**src/rtl/fetch_pkg.sv**
```systemverilog
// fetch_pkg: shared constants, PC type and FSM state encoding for the fetch front end.
package fetch_pkg;

    localparam int unsigned PC_W_DEF       = 32;
    localparam int unsigned IMEM_DEPTH_DEF = 128;
    localparam int unsigned RESET_PC_DEF   = 0;

    typedef logic [PC_W_DEF-1:0] pc_t;

    typedef enum logic [1:0] {
        START = 2'd0,
        RUN   = 2'd1,
        HOLD  = 2'd2,
        HALT  = 2'd3
    } fetch_state_t;

endpackage

```
**src/rtl/fetch_perf_ctr.sv**
```systemverilog
// fetch_perf_ctr: two saturating 32-bit event counters (fetched words, stall cycles).
module fetch_perf_ctr (
    input  logic        clk,
    input  logic        rst_n,
    input  logic        fetch_inc_i,
    input  logic        stall_inc_i,
    output logic [31:0] fetch_cnt_o,
    output logic [31:0] stall_cnt_o
);

    logic [31:0] fetch_cnt_q, fetch_cnt_d;
    logic [31:0] stall_cnt_q, stall_cnt_d;

    // Next counts: increment on event, stick at all-ones.
    always_comb begin
        fetch_cnt_d = fetch_cnt_q;
        stall_cnt_d = stall_cnt_q;
        if (fetch_inc_i && (fetch_cnt_q != '1)) begin
            fetch_cnt_d = fetch_cnt_q + 32'd1;
        end
        if (stall_inc_i && (stall_cnt_q != '1)) begin
            stall_cnt_d = stall_cnt_q + 32'd1;
        end
    end

    // Counter registers.
    always_ff @(posedge clk or negedge rst_n) begin
        if (!rst_n) begin
            fetch_cnt_q <= '0;
            stall_cnt_q <= '0;
        end else begin
            fetch_cnt_q <= fetch_cnt_d;
            stall_cnt_q <= stall_cnt_d;
        end
    end

    assign fetch_cnt_o = fetch_cnt_q;
    assign stall_cnt_o = stall_cnt_q;

endmodule

```
**src/rtl/fetch_unit.sv**
```systemverilog
// fetch_unit: instruction fetch front end. Drives a registered word address into a
// one-cycle-latency instruction memory, tags each returned word with its PC and
// presents it to decode with a valid/stall handshake. Handles redirect/flush and halts
// on fetches beyond IMEM_DEPTH-1 (sticky addr_err_o).
// Optional: define FETCH_PERF_EN to add perf_fetch_cnt_o / perf_stall_cnt_o.
module fetch_unit
    import fetch_pkg::*;
#(
    parameter int unsigned     PC_W       = PC_W_DEF,
    parameter int unsigned     IMEM_DEPTH = IMEM_DEPTH_DEF,
    parameter logic [PC_W-1:0] RESET_PC   = PC_W'(RESET_PC_DEF)
) (
    input  logic            clk,
    input  logic            rst_n,
    output logic [PC_W-1:0] imem_pc_o,
    input  logic [31:0]     imem_inst_i,
    input  logic            stall_i,
    input  logic            redirect_valid_i,
    input  logic [PC_W-1:0] redirect_pc_i,
    output logic            if_valid_o,
    output logic [31:0]     if_inst_o,
    output logic [PC_W-1:0] if_pc_o,
    output logic            addr_err_o
`ifdef FETCH_PERF_EN
    ,
    output logic [31:0]     perf_fetch_cnt_o,
    output logic [31:0]     perf_stall_cnt_o
`endif
);

    localparam logic [PC_W-1:0] DEPTH_PC = PC_W'(IMEM_DEPTH);
    localparam logic [PC_W-1:0] LAST_PC  = PC_W'(IMEM_DEPTH - 1);

    fetch_state_t    state_q, state_d;
    logic [PC_W-1:0] pc_q, pc_d;
    logic [PC_W-1:0] req_pc_q, req_pc_d;
    logic            req_vld_q, req_vld_d;
    // Word that was on imem_inst when a stall began; the memory moves on to pc_q.
    logic [PC_W-1:0] skid_pc_q, skid_pc_d;
    logic [31:0]     skid_inst_q, skid_inst_d;
    logic            skid_vld_q, skid_vld_d;
    logic            if_valid_q, if_valid_d;
    logic [31:0]     if_inst_q, if_inst_d;
    logic [PC_W-1:0] if_pc_q, if_pc_d;
    logic            addr_err_q, addr_err_d;

    logic            adv;
    logic            adv_from_skid;
    logic            ld_vld;
    logic [PC_W-1:0] ld_pc;
    logic [31:0]     ld_inst;

    // Next-state: redirect > stall > advance; HALT drains the tagged word then idles.
    always_comb begin
        state_d       = state_q;
        pc_d          = pc_q;
        req_pc_d      = req_pc_q;
        req_vld_d     = req_vld_q;
        skid_pc_d     = skid_pc_q;
        skid_inst_d   = skid_inst_q;
        skid_vld_d    = skid_vld_q;
        if_valid_d    = if_valid_q;
        if_inst_d     = if_inst_q;
        if_pc_d       = if_pc_q;
        addr_err_d    = addr_err_q;
        adv           = 1'b0;
        adv_from_skid = 1'b0;
        ld_vld        = 1'b0;
        ld_pc         = req_pc_q;
        ld_inst       = imem_inst_i;

        if ((state_q != START) && redirect_valid_i) begin
            pc_d       = redirect_pc_i;
            req_vld_d  = 1'b0;
            skid_vld_d = 1'b0;
            if_valid_d = 1'b0;
            if (redirect_pc_i >= DEPTH_PC) begin
                state_d    = HALT;
                addr_err_d = 1'b1;
            end else begin
                state_d = RUN;
            end
        end else begin
            unique case (state_q)
                START: adv = 1'b1;
                RUN: begin
                    if (stall_i && if_valid_q) begin
                        // Park the in-flight word; pc_q holds so the memory keeps
                        // re-reading the following word for the whole stall.
                        state_d     = HOLD;
                        skid_vld_d  = req_vld_q;
                        skid_pc_d   = req_pc_q;
                        skid_inst_d = imem_inst_i;
                        req_pc_d    = pc_q;
                        req_vld_d   = 1'b1;
                    end else begin
                        adv = 1'b1;
                    end
                end
                HOLD: begin
                    if (stall_i) begin
                        req_pc_d  = pc_q;
                        req_vld_d = 1'b1;
                    end else begin
                        adv           = 1'b1;
                        adv_from_skid = 1'b1;
                    end
                end
                HALT: begin
                    // imem_pc is out of range here, so the tagged word cannot be
                    // re-read later; it drains regardless of stall.
                    if_valid_d = req_vld_q;
                    if (req_vld_q) begin
                        if_inst_d = imem_inst_i;
                        if_pc_d   = req_pc_q;
                    end
                    req_vld_d = 1'b0;
                end
            endcase

            if (adv) begin
                if (adv_from_skid) begin
                    ld_vld  = skid_vld_q;
                    ld_pc   = skid_pc_q;
                    ld_inst = skid_inst_q;
                end else begin
                    ld_vld = req_vld_q;
                end
                if_valid_d = ld_vld;
                if (ld_vld) begin
                    if_inst_d = ld_inst;
                    if_pc_d   = ld_pc;
                end
                skid_vld_d = 1'b0;
                req_pc_d   = pc_q;
                if (pc_q >= DEPTH_PC) begin
                    // Only reachable with an out-of-range RESET_PC.
                    req_vld_d  = 1'b0;
                    state_d    = HALT;
                    addr_err_d = 1'b1;
                end else begin
                    req_vld_d = 1'b1;
                    pc_d      = pc_q + PC_W'(1);
                    if (pc_q == LAST_PC) begin
                        state_d    = HALT;
                        addr_err_d = 1'b1;
                    end else begin
                        state_d = RUN;
                    end
                end
            end
        end
    end

    // State registers.
    always_ff @(posedge clk or negedge rst_n) begin
        if (!rst_n) begin
            state_q     <= START;
            pc_q        <= RESET_PC;
            req_pc_q    <= '0;
            req_vld_q   <= 1'b0;
            skid_pc_q   <= '0;
            skid_inst_q <= '0;
            skid_vld_q  <= 1'b0;
            if_valid_q  <= 1'b0;
            if_inst_q   <= '0;
            if_pc_q     <= '0;
            addr_err_q  <= 1'b0;
        end else begin
            state_q     <= state_d;
            pc_q        <= pc_d;
            req_pc_q    <= req_pc_d;
            req_vld_q   <= req_vld_d;
            skid_pc_q   <= skid_pc_d;
            skid_inst_q <= skid_inst_d;
            skid_vld_q  <= skid_vld_d;
            if_valid_q  <= if_valid_d;
            if_inst_q   <= if_inst_d;
            if_pc_q     <= if_pc_d;
            addr_err_q  <= addr_err_d;
        end
    end

    assign imem_pc_o  = pc_q;
    assign if_valid_o = if_valid_q;
    assign if_inst_o  = if_inst_q;
    assign if_pc_o    = if_pc_q;
    assign addr_err_o = addr_err_q;

`ifdef FETCH_PERF_EN
    logic hold_now;
    logic fetch_load;

    // A valid if_* that is merely being held does not count as a fresh fetch.
    assign hold_now   = !redirect_valid_i && stall_i && if_valid_q &&
                        ((state_q == RUN) || (state_q == HOLD));
    assign fetch_load = if_valid_d && !hold_now;

    fetch_perf_ctr u_perf (
        .clk         (clk),
        .rst_n       (rst_n),
        .fetch_inc_i (fetch_load),
        .stall_inc_i (state_q == HOLD),
        .fetch_cnt_o (perf_fetch_cnt_o),
        .stall_cnt_o (perf_stall_cnt_o)
    );
`endif

endmodule

```
**config.mk**
```make
export PLATFORM = ihp-sg13g2
export DESIGN_NAME = fetch_unit
export DESIGN_NICKNAME = d
export VERILOG_FILES = /design/src/rtl/fetch_pkg.sv /design/src/rtl/fetch_perf_ctr.sv /design/src/rtl/fetch_unit.sv
export SDC_FILE = /design/constraint.sdc
export NUM_CORES = 1
export LEC_CHECK = 0
export BUFFER_PORTS_ARGS = -buffer_cell sg13g2_buf_4
export CAP_MARGIN = 5
export CELL_PAD_IN_SITES_DETAIL_PLACEMENT = 1
export CELL_PAD_IN_SITES_GLOBAL_PLACEMENT = 2
export CORE_ASPECT_RATIO = 1.1
export CORE_MARGIN = 17
export CORE_UTILIZATION = 27
export CTS_CLUSTER_DIAMETER = 200
export DETAILED_ROUTE_END_ITERATION = 7
export PLACE_DENSITY = 0.57
export SYNTH_ARGS = -nofsm -noshare
export SYNTH_HDL_FRONTEND = slang
export SYNTH_SLANG_ARGS = --single-unit
```
**constraint.sdc**
```tcl
create_clock -name clk -period 1.7 [get_ports clk]
set_clock_uncertainty 0.1 [all_clocks]
set_input_delay 0 -clock clk [delete_from_list [all_inputs] [get_ports clk]]
set_output_delay 0 -clock clk [all_outputs]
set_load 0.005 [all_outputs]
```
==> impl_summary.txt, run 1 <==
----------------------------------------------------
[Clocking]
  Clock transition time at the flip-flop clock pins of the worst setup and hold paths ... 0.03 ns
  Clock root buffer master ... buf_8
  Sinks on Clock Net ... 198
  Max Root-Sink Buffers ... 3
  Number of buffers created by CTS ... 49
  CTS HTree Levels ... 5
  CTS tree ... built
  Clock latency reported for the late side of the worst-skew pair ... 0.37 ns
  Number of gates resized after CTS ... 0

[Critical path]
  Crit path largest cell delay ... 0.24 ns
  CP Launch Type ... register
  Required time at the endpoint of the critical path ... 1.84 ns
  Slowest stage cell on the critical path ... dfrbpq_1
  Most frequent CP cell ... buf_1
  Worst EP arrival ... 1.70 ns
  Maximum fanout encountered on the critical timing path ... 8
  Type of destination of the critical path ... register
  Series of cell instances along the critical path ... buf_1 > o21ai_1 > buf_1 > buf_1 > buf_1 > and2_1 > a221oi_1 > nand3_1
  Class of the most critical setup path ... register to register
  Register-to-Register Setup Slack ... 0.14 ns

[Final layout]
  Fraction of layout instances using a drive strength above 1 ... 0.253
  Total inserted antenna cells ... 0
  Area growth, synth to finish ... 31.6%
  Post-layout nets ... 1021
  Fin cells ... 957
  Number of inserted filler cells in the final layout ... 3787

[Detailed routing]
  Remaining number of nets flagged by the antenna check after routing ... 0
  First-pass iteration count of the detailed router ... 6
  Final WL ... 36.2 mm
  Vias per cell ... 6.34
  Iter 0 DRT Violations ... 241
  Per-cell routed wire length ... 37.8 um
  DRC violations left ... 0
  Total number of vias ... 6066

[Yosys]
  Most used standard cells in the synthesized netlist ... mux2_1 (247), dfrbpq_1 (198), buf_2 (19)
  Most frequently used cell type in the post-synthesis netlist ... mux2_1
  Sequential fraction of the synthesis area ... 0.598
  Synth warn ... 1
  Netlist area before placement ... 0.0162 sq mm
  Most used flip-flop cell after synthesis ... dfrbpq_1
  Number of instances in the synthesized netlist ... 614
  Average instance area after synthesis ... 26.4 sq um
  Biggest area consumer among synthesized cells ... dfrbpq_1
  Synthesized netlist net count ... 682
  Proportion of netlist area held by the largest area contributor ... 0.598
  Unique masters post-synth ... 30
  FF+latch count, synth ... 198
  Most area-consuming cells after synthesis ... dfrbpq_1 (60%), mux2_1 (28%), buf_16 (1.7%)

[Timing]
  Total count of max-transition violations in the final report ... 0
  Final setup violation count ... 0
  Max-fanout violation count ... 1
  Final Critical Period ... 1.56 ns
  Worst hold slack ... 0.105 ns
  Part of the cycle the worst path needs ... 0.919
  Count of endpoints failing hold in the final timing report ... 0
  Pin slew with the least headroom to its limit ... 0.387 ns
  Relative slew margins ... 0.846
  RSZ-0062 raised after global routing ... false
  Max frequency ... 0.640 GHz
  Sum of negative setup slack ... 0 ns

[Place]
  Final weighted congestion in routability-driven placement ... 0.494
  Input/output buffers ... 165
  Placed instance count ... 835
  Estimated wirelength of the detail-placed design ... 28.1 mm

[Floorplan]
  Width of the chip ... 268 um
  Total die area ... 0.0779 sq mm
  Height of the chip ... 291 um
  Row count ... 67
  Initial Util ... 0.275
  Well-Tap Cells ... 0
  Number of top-level design ports ... 166
  Area of the placeable core ... 0.0591 sq mm

[Status]
  Violated checks ... fanout limit
  Result of the run ... complete, but fails checks

[GRT]
  Total congestion overflow after global routing ... 0
  Number of global-route vias before repair ... 6882
  Total global routing track utilization ... 0.0615
  Pin count of the biggest net entering global routing ... 17
  First-pass GRT wire length ... 54.3 mm
  Number of antenna violations at the first check in global routing ... 0

[Flow run]
  # Max-Cap Violations ... 0

[Pwr]
  Leak Pwr ... 2480 nW
  Total power after layout ... 11.9 mW
  Maximum vdd drop ... 5.59 mV
  Power Dens Cells ... 559 mW/mm^2

[Hold path]
  Class of the worst hold path ... primary input to register

----------------------------------------------------
-- worst max-delay path: cells and delay by family (launching register included) --
family / cells / cell delay, ns
AOI/OAI and AO/OA: 2 / 0.27
buffers and inverters: 4 / 0.59
DFF: 1 / 0.24
and+or+nand+nor: 2 / 0.23
-- through the flow --
stage	utilization	setup WS, ns	instance area (sq um)
2_1_floorplan	-	0.438	16200
3_3_place_gp	0.317	0.229	18700
3_5_place_dp	0.317	0.166	18700
4_1_cts	0.361	0.145	21400
5_1_grt	0.361	0.0401	21400
6_report	0.361	0.138	21400
-- what timing repair did --
action                    4_1_cts  5_1_grt
hold buffers                   67        0
hold endpoints to repair      130        0
setup buffers                   0        0
-- layout by cell type, fill, tap and decap left out --
cell type        n
a21o_1           3
a21oi_1          2
a221oi_1         6
a22oi_1          3
and2_1          12
and3_1           3
and4_1           5
buf_1           76
buf_16          16
buf_2           15
buf_4          173
buf_8           35
dfrbpq_1       198
dlygate4sd3_1   67
inv_1           11
mux2_1         247
nand2_1          8
nand2b_1         3
nand3_1          7
nand3b_1         3
nand4_1         11
nor2_1           7
nor2_2           1
nor2b_1          5
nor3_2           1
nor4_1          10
nor4_2           1
o21ai_1         16
or2_1            1
or3_1            2
or4_1            9
-- path summary, 6_finish.rpt --
check,from,end,cells after the start
setup / recovery,state_q[0],imem_pc_o[1],8
hold / removal,imem_inst_i[20],skid_inst_q[20],3
setup reg to reg,state_q[0],imem_pc_o[1],8
hold reg to reg,req_pc_q[2],req_pc_q[2],2
max in group asynchronous,rst_n,skid_inst_q[28],5
min in group asynchronous,rst_n,skid_inst_q[2],3
-- power by group --
part | total [mW] | switching, mW | internal, mW
Combinational | 0.894 | 0.310 | 0.583
Clock | 4.23 | 1.42 | 2.80
Sequential | 6.82 | 0.171 | 6.65
Total | 11.9 | 1.90 | 10.0
-- sequential cells by signal, indices dropped and copies added, names as in the netlist, 2 cells and up --
name / flops
if_pc_o: 32
skid_inst_q: 32
req_pc_q: 32
imem_pc_o: 32
skid_pc_q: 32
state_q: 2
if_inst_o: 32
-- logic make-up (layout without fill, tap and decap cells) --
group / after synthesis / in the layout / share of synthesized area
AND/OR/NAND/NOR: 89 / 89 / 0.0583
multiplexers: 247 / 247 / 0.276
buffers and inverters: 50 / 393 / 0.0479
AO/OA/AOI/OAI: 30 / 30 / 0.0198
flip-flops: 198 / 198 / 0.598
-- metal layers --
metal / global-route usage / vias up / wire length, um
Metal1: - / 3105 / -
Metal2: 0.151 / 2893 / 19200
Metal3: 0.0994 / 68 / 16500
Metal4: 0.000719 / 0 / 541
Metal5: 0 / - / 0
-- layout make-up --
type / count / area [sq um] / area share
clock buffers: 49 / 1500 / 0.0704
clock inverters: 6 / 32.7 / 0.00153
inverters: 5 / 27.2 / 0.00127
multi-input cells: 366 / 5750 / 0.269
flip-flops and latches: 198 / 9700 / 0.454
repair buffers: 333 / 4340 / 0.203
(Power assumes the default switching activity.)
==> run 2, diff against run 1 <==
--- a/config.mk
+++ b/config.mk
@@ -5,6 +5,7 @@
 export SDC_FILE = /design/constraint.sdc
 export NUM_CORES = 1
 export LEC_CHECK = 0
+export ABC_AREA = 1
 export BUFFER_PORTS_ARGS = -buffer_cell sg13g2_buf_4
 export CAP_MARGIN = 5
 export CELL_PAD_IN_SITES_DETAIL_PLACEMENT = 1
@@ -14,7 +15,7 @@
 export CORE_UTILIZATION = 27
 export CTS_CLUSTER_DIAMETER = 200
 export DETAILED_ROUTE_END_ITERATION = 7
-export PLACE_DENSITY = 0.57
+export PLACE_DENSITY = 0.63
 export SYNTH_ARGS = -nofsm -noshare
 export SYNTH_HDL_FRONTEND = slang
 export SYNTH_SLANG_ARGS = --single-unit
==> impl_summary.txt, run 2 <==
----------------------------------------------------
[Detailed routing]
  Final WL ... 37.2 mm
  WL Metal3 ... 17.5 mm
  First-pass iteration count of the detailed router ... 4
  Vias per cell ... 5.38
  Per-cell routed wire length ... 26.4 um
  DRC violations left ... 0
  Total routed wire length on the Metal2 layer ... 19.3 mm
  Remaining number of nets flagged by the antenna check after routing ... 0
  Total number of vias ... 7592
  Wire length on Metal4 ... 388 um
  Iter 0 DRT Violations ... 236

[Place]
  Final weighted congestion in routability-driven placement ... 0.514
  Estimated wirelength of the detail-placed design ... 29.5 mm
  Input/output buffers ... 165

[Final layout]
  Post-layout nets ... 1474
  Commonest non-fill, non-tap cell in the layout ... nand2_1
  Number of inserted filler cells in the final layout ... 4243
  Fraction of layout instances using a drive strength above 1 ... 0.171
  Area growth, synth to finish ... 34.3%
  Most frequent cells in the layout ... nand2_1 (281), dfrbpq_1 (198), buf_4 (167)
  Total inserted antenna cells ... 0
  Sequential cell area ... 0.00970 sq mm
  Area occupied by multi-input gates ... 0.00555 sq mm

[GRT]
  Total global routing track utilization ... 0.0625
  Pin count of the biggest net entering global routing ... 17
  Number of antenna violations at the first check in global routing ... 0
  Number of global-route vias before repair ... 8402
  Total congestion overflow after global routing ... 0
  First-pass GRT wire length ... 57.2 mm

[Timing]
  Pin slew with the least headroom to its limit ... 0.312 ns
  RSZ-0062 raised after global routing ... false
  Part of the cycle the worst path needs ... 0.905
  Relative slew margins ... 0.876
  Final Critical Period ... 1.54 ns
  Max frequency ... 0.650 GHz
  Sum of negative setup slack ... 0 ns
  Final setup violation count ... 0
  Max-fanout violation count ... 1
  Total count of max-transition violations in the final report ... 0
  Count of endpoints failing hold in the final timing report ... 0

[Clocking]
  CTS tree ... built
  Sinks on Clock Net ... 198
  Clock root buffer master ... buf_8
  Clock latency reported for the late side of the worst-skew pair ... 0.37 ns
  Clock transition time at the flip-flop clock pins of the worst setup and hold paths ... 0.03 ns
  Max Root-Sink Buffers ... 3
  Number of buffers created by CTS ... 49
  CTS HTree Levels ... 5

[Floorplan]
  Row count ... 68
  Initial Util ... 0.273
  Number of top-level design ports ... 166
  Height of the chip ... 293 um
  Area of the placeable core ... 0.0603 sq mm
  Total die area ... 0.0789 sq mm
  Well-Tap Cells ... 0
  Width of the chip ... 269 um

[Yosys]
  Unique masters post-synth ... 21
  Number of instances in the synthesized netlist ... 1036
  Proportion of netlist area held by the largest area contributor ... 0.589
  Most frequently used cell type in the post-synthesis netlist ... nand2_1
  Sequential fraction of the synthesis area ... 0.589
  FF+latch count, synth ... 198
  Synth warn ... 1
  Most used flip-flop cell after synthesis ... dfrbpq_1
  Most used standard cells in the synthesized netlist ... nand2_1 (281), dfrbpq_1 (198), o21ai_1 (131)
  Synthesized netlist net count ... 1104
  Biggest area consumer among synthesized cells ... dfrbpq_1
  Average instance area after synthesis ... 15.9 sq um
  Netlist area before placement ... 0.0165 sq mm
  Most area-consuming cells after synthesis ... dfrbpq_1 (59%), nand2_1 (12%), o21ai_1 (7.2%)

[Pwr]
  Leak Pwr ... 2430 nW
  Maximum vdd drop ... 21.1 mV
  Total power after layout ... 15.1 mW
  Power Dens Cells ... 682 mW/mm^2

[Status]
  Violated checks ... fanout limit
  Result of the run ... complete, but fails checks

[Critical path]
  Required time at the endpoint of the critical path ... 1.85 ns
  Worst EP arrival ... 1.69 ns
  CP Launch Type ... register
  Crit path from ... state_q[1]
  Type of destination of the critical path ... register
  Register-to-Register Setup Slack ... 0.16 ns
  Maximum fanout encountered on the critical timing path ... 8
  Startpoint of the worst-slack reg-to-reg timing path ... state_q[1]
  Class of the most critical setup path ... register to register

[Hold path]
  Class of the worst hold path ... primary input to register
  Origin of the worst min-delay path ... redirect_pc_i[12]

[Flow run]
  # Max-Cap Violations ... 0

----------------------------------------------------
==> run 2: worst paths after layout <==
kind                             endpoint  depth (start not counted)
hold / removal              imem_pc_o[12]                          4
setup / recovery             if_inst_o[7]                          9
min in group asynchronous      if_pc_o[4]                          3
max in group asynchronous  skid_inst_q[4]                          5
hold reg to reg             skid_pc_q[23]                          2
setup reg to reg             if_inst_o[7]                          9
==> run 2: stage by stage <==
stage	worst slack, ns	util	cell area [sq um]	hold slack, ns	instances
floorplan	0.493	-	16500	-0.00299	1036
global placement	0.122	0.321	19400	0.0727	1282
detailed placement	0.101	0.321	19400	0.0753	1282
CTS	0.0978	0.366	22100	0.0408	1408
global route	0.0202	0.366	22100	0.0384	1410
finish	0.162	0.366	22100	0.0758	1410
==> run 2: worst max-delay path, stage by stage, from the launching register on <==
cell	delay, ns
dfrbpq_1	0.22
nand3_1	0.18
buf_1	0.18
nor2_2	0.11
buf_8	0.11
buf_2	0.11
buf_1	0.15
or2_1	0.10
nand3_1	0.09
nand2_1	0.05
==> run 2: metal layers <==
| metal | GRT usage | up-vias | share of wire |
|---|---|---|---|
| Metal1 | - | 4196 | - |
| Metal2 | 0.146 | 3365 | 0.52 |
| Metal3 | 0.108 | 31 | 0.47 |
| Metal4 | 0 | 0 | 0.010 |
| Metal5 | 0 | - | 0 |
==> run 2: power breakdown <==
| part | switching [mW] | internal, mW |
|---|---|---|
| sequential | 0.441 | 7.93 |
| clock | 1.43 | 2.80 |
| combinational | 1.07 | 1.41 |
| total | 2.94 | 12.1 |
==> run 2: timing repair <==
item | CTS | global route
setup buffers | 0 | 2
setup endpoints to repair | 0 | 14
hold buffers | 71 | 0
hold endpoints to repair | 122 | 0
gates resized for setup | 0 | 4
==> run 2: cell type report <==
type,count,share of cell area
Inverter,102,0.0253
Timing Repair Buffer,382,0.215
Multi-Input combinational cell,673,0.251
Sequential cell,198,0.439
Clock buffer,49,0.0681
Clock inverter,6,0.00148
==> run 2: cells by family after synthesis <==
kind of cell              after synthesis  synth area share
and+or+nand+nor                       498             0.238
DFF                                   198             0.589
AOI/OAI and AO/OA                     170            0.0940
buffers and inverters                 165            0.0738
xor gates and xnor gates                4           0.00353
muxes                                   1           0.00110
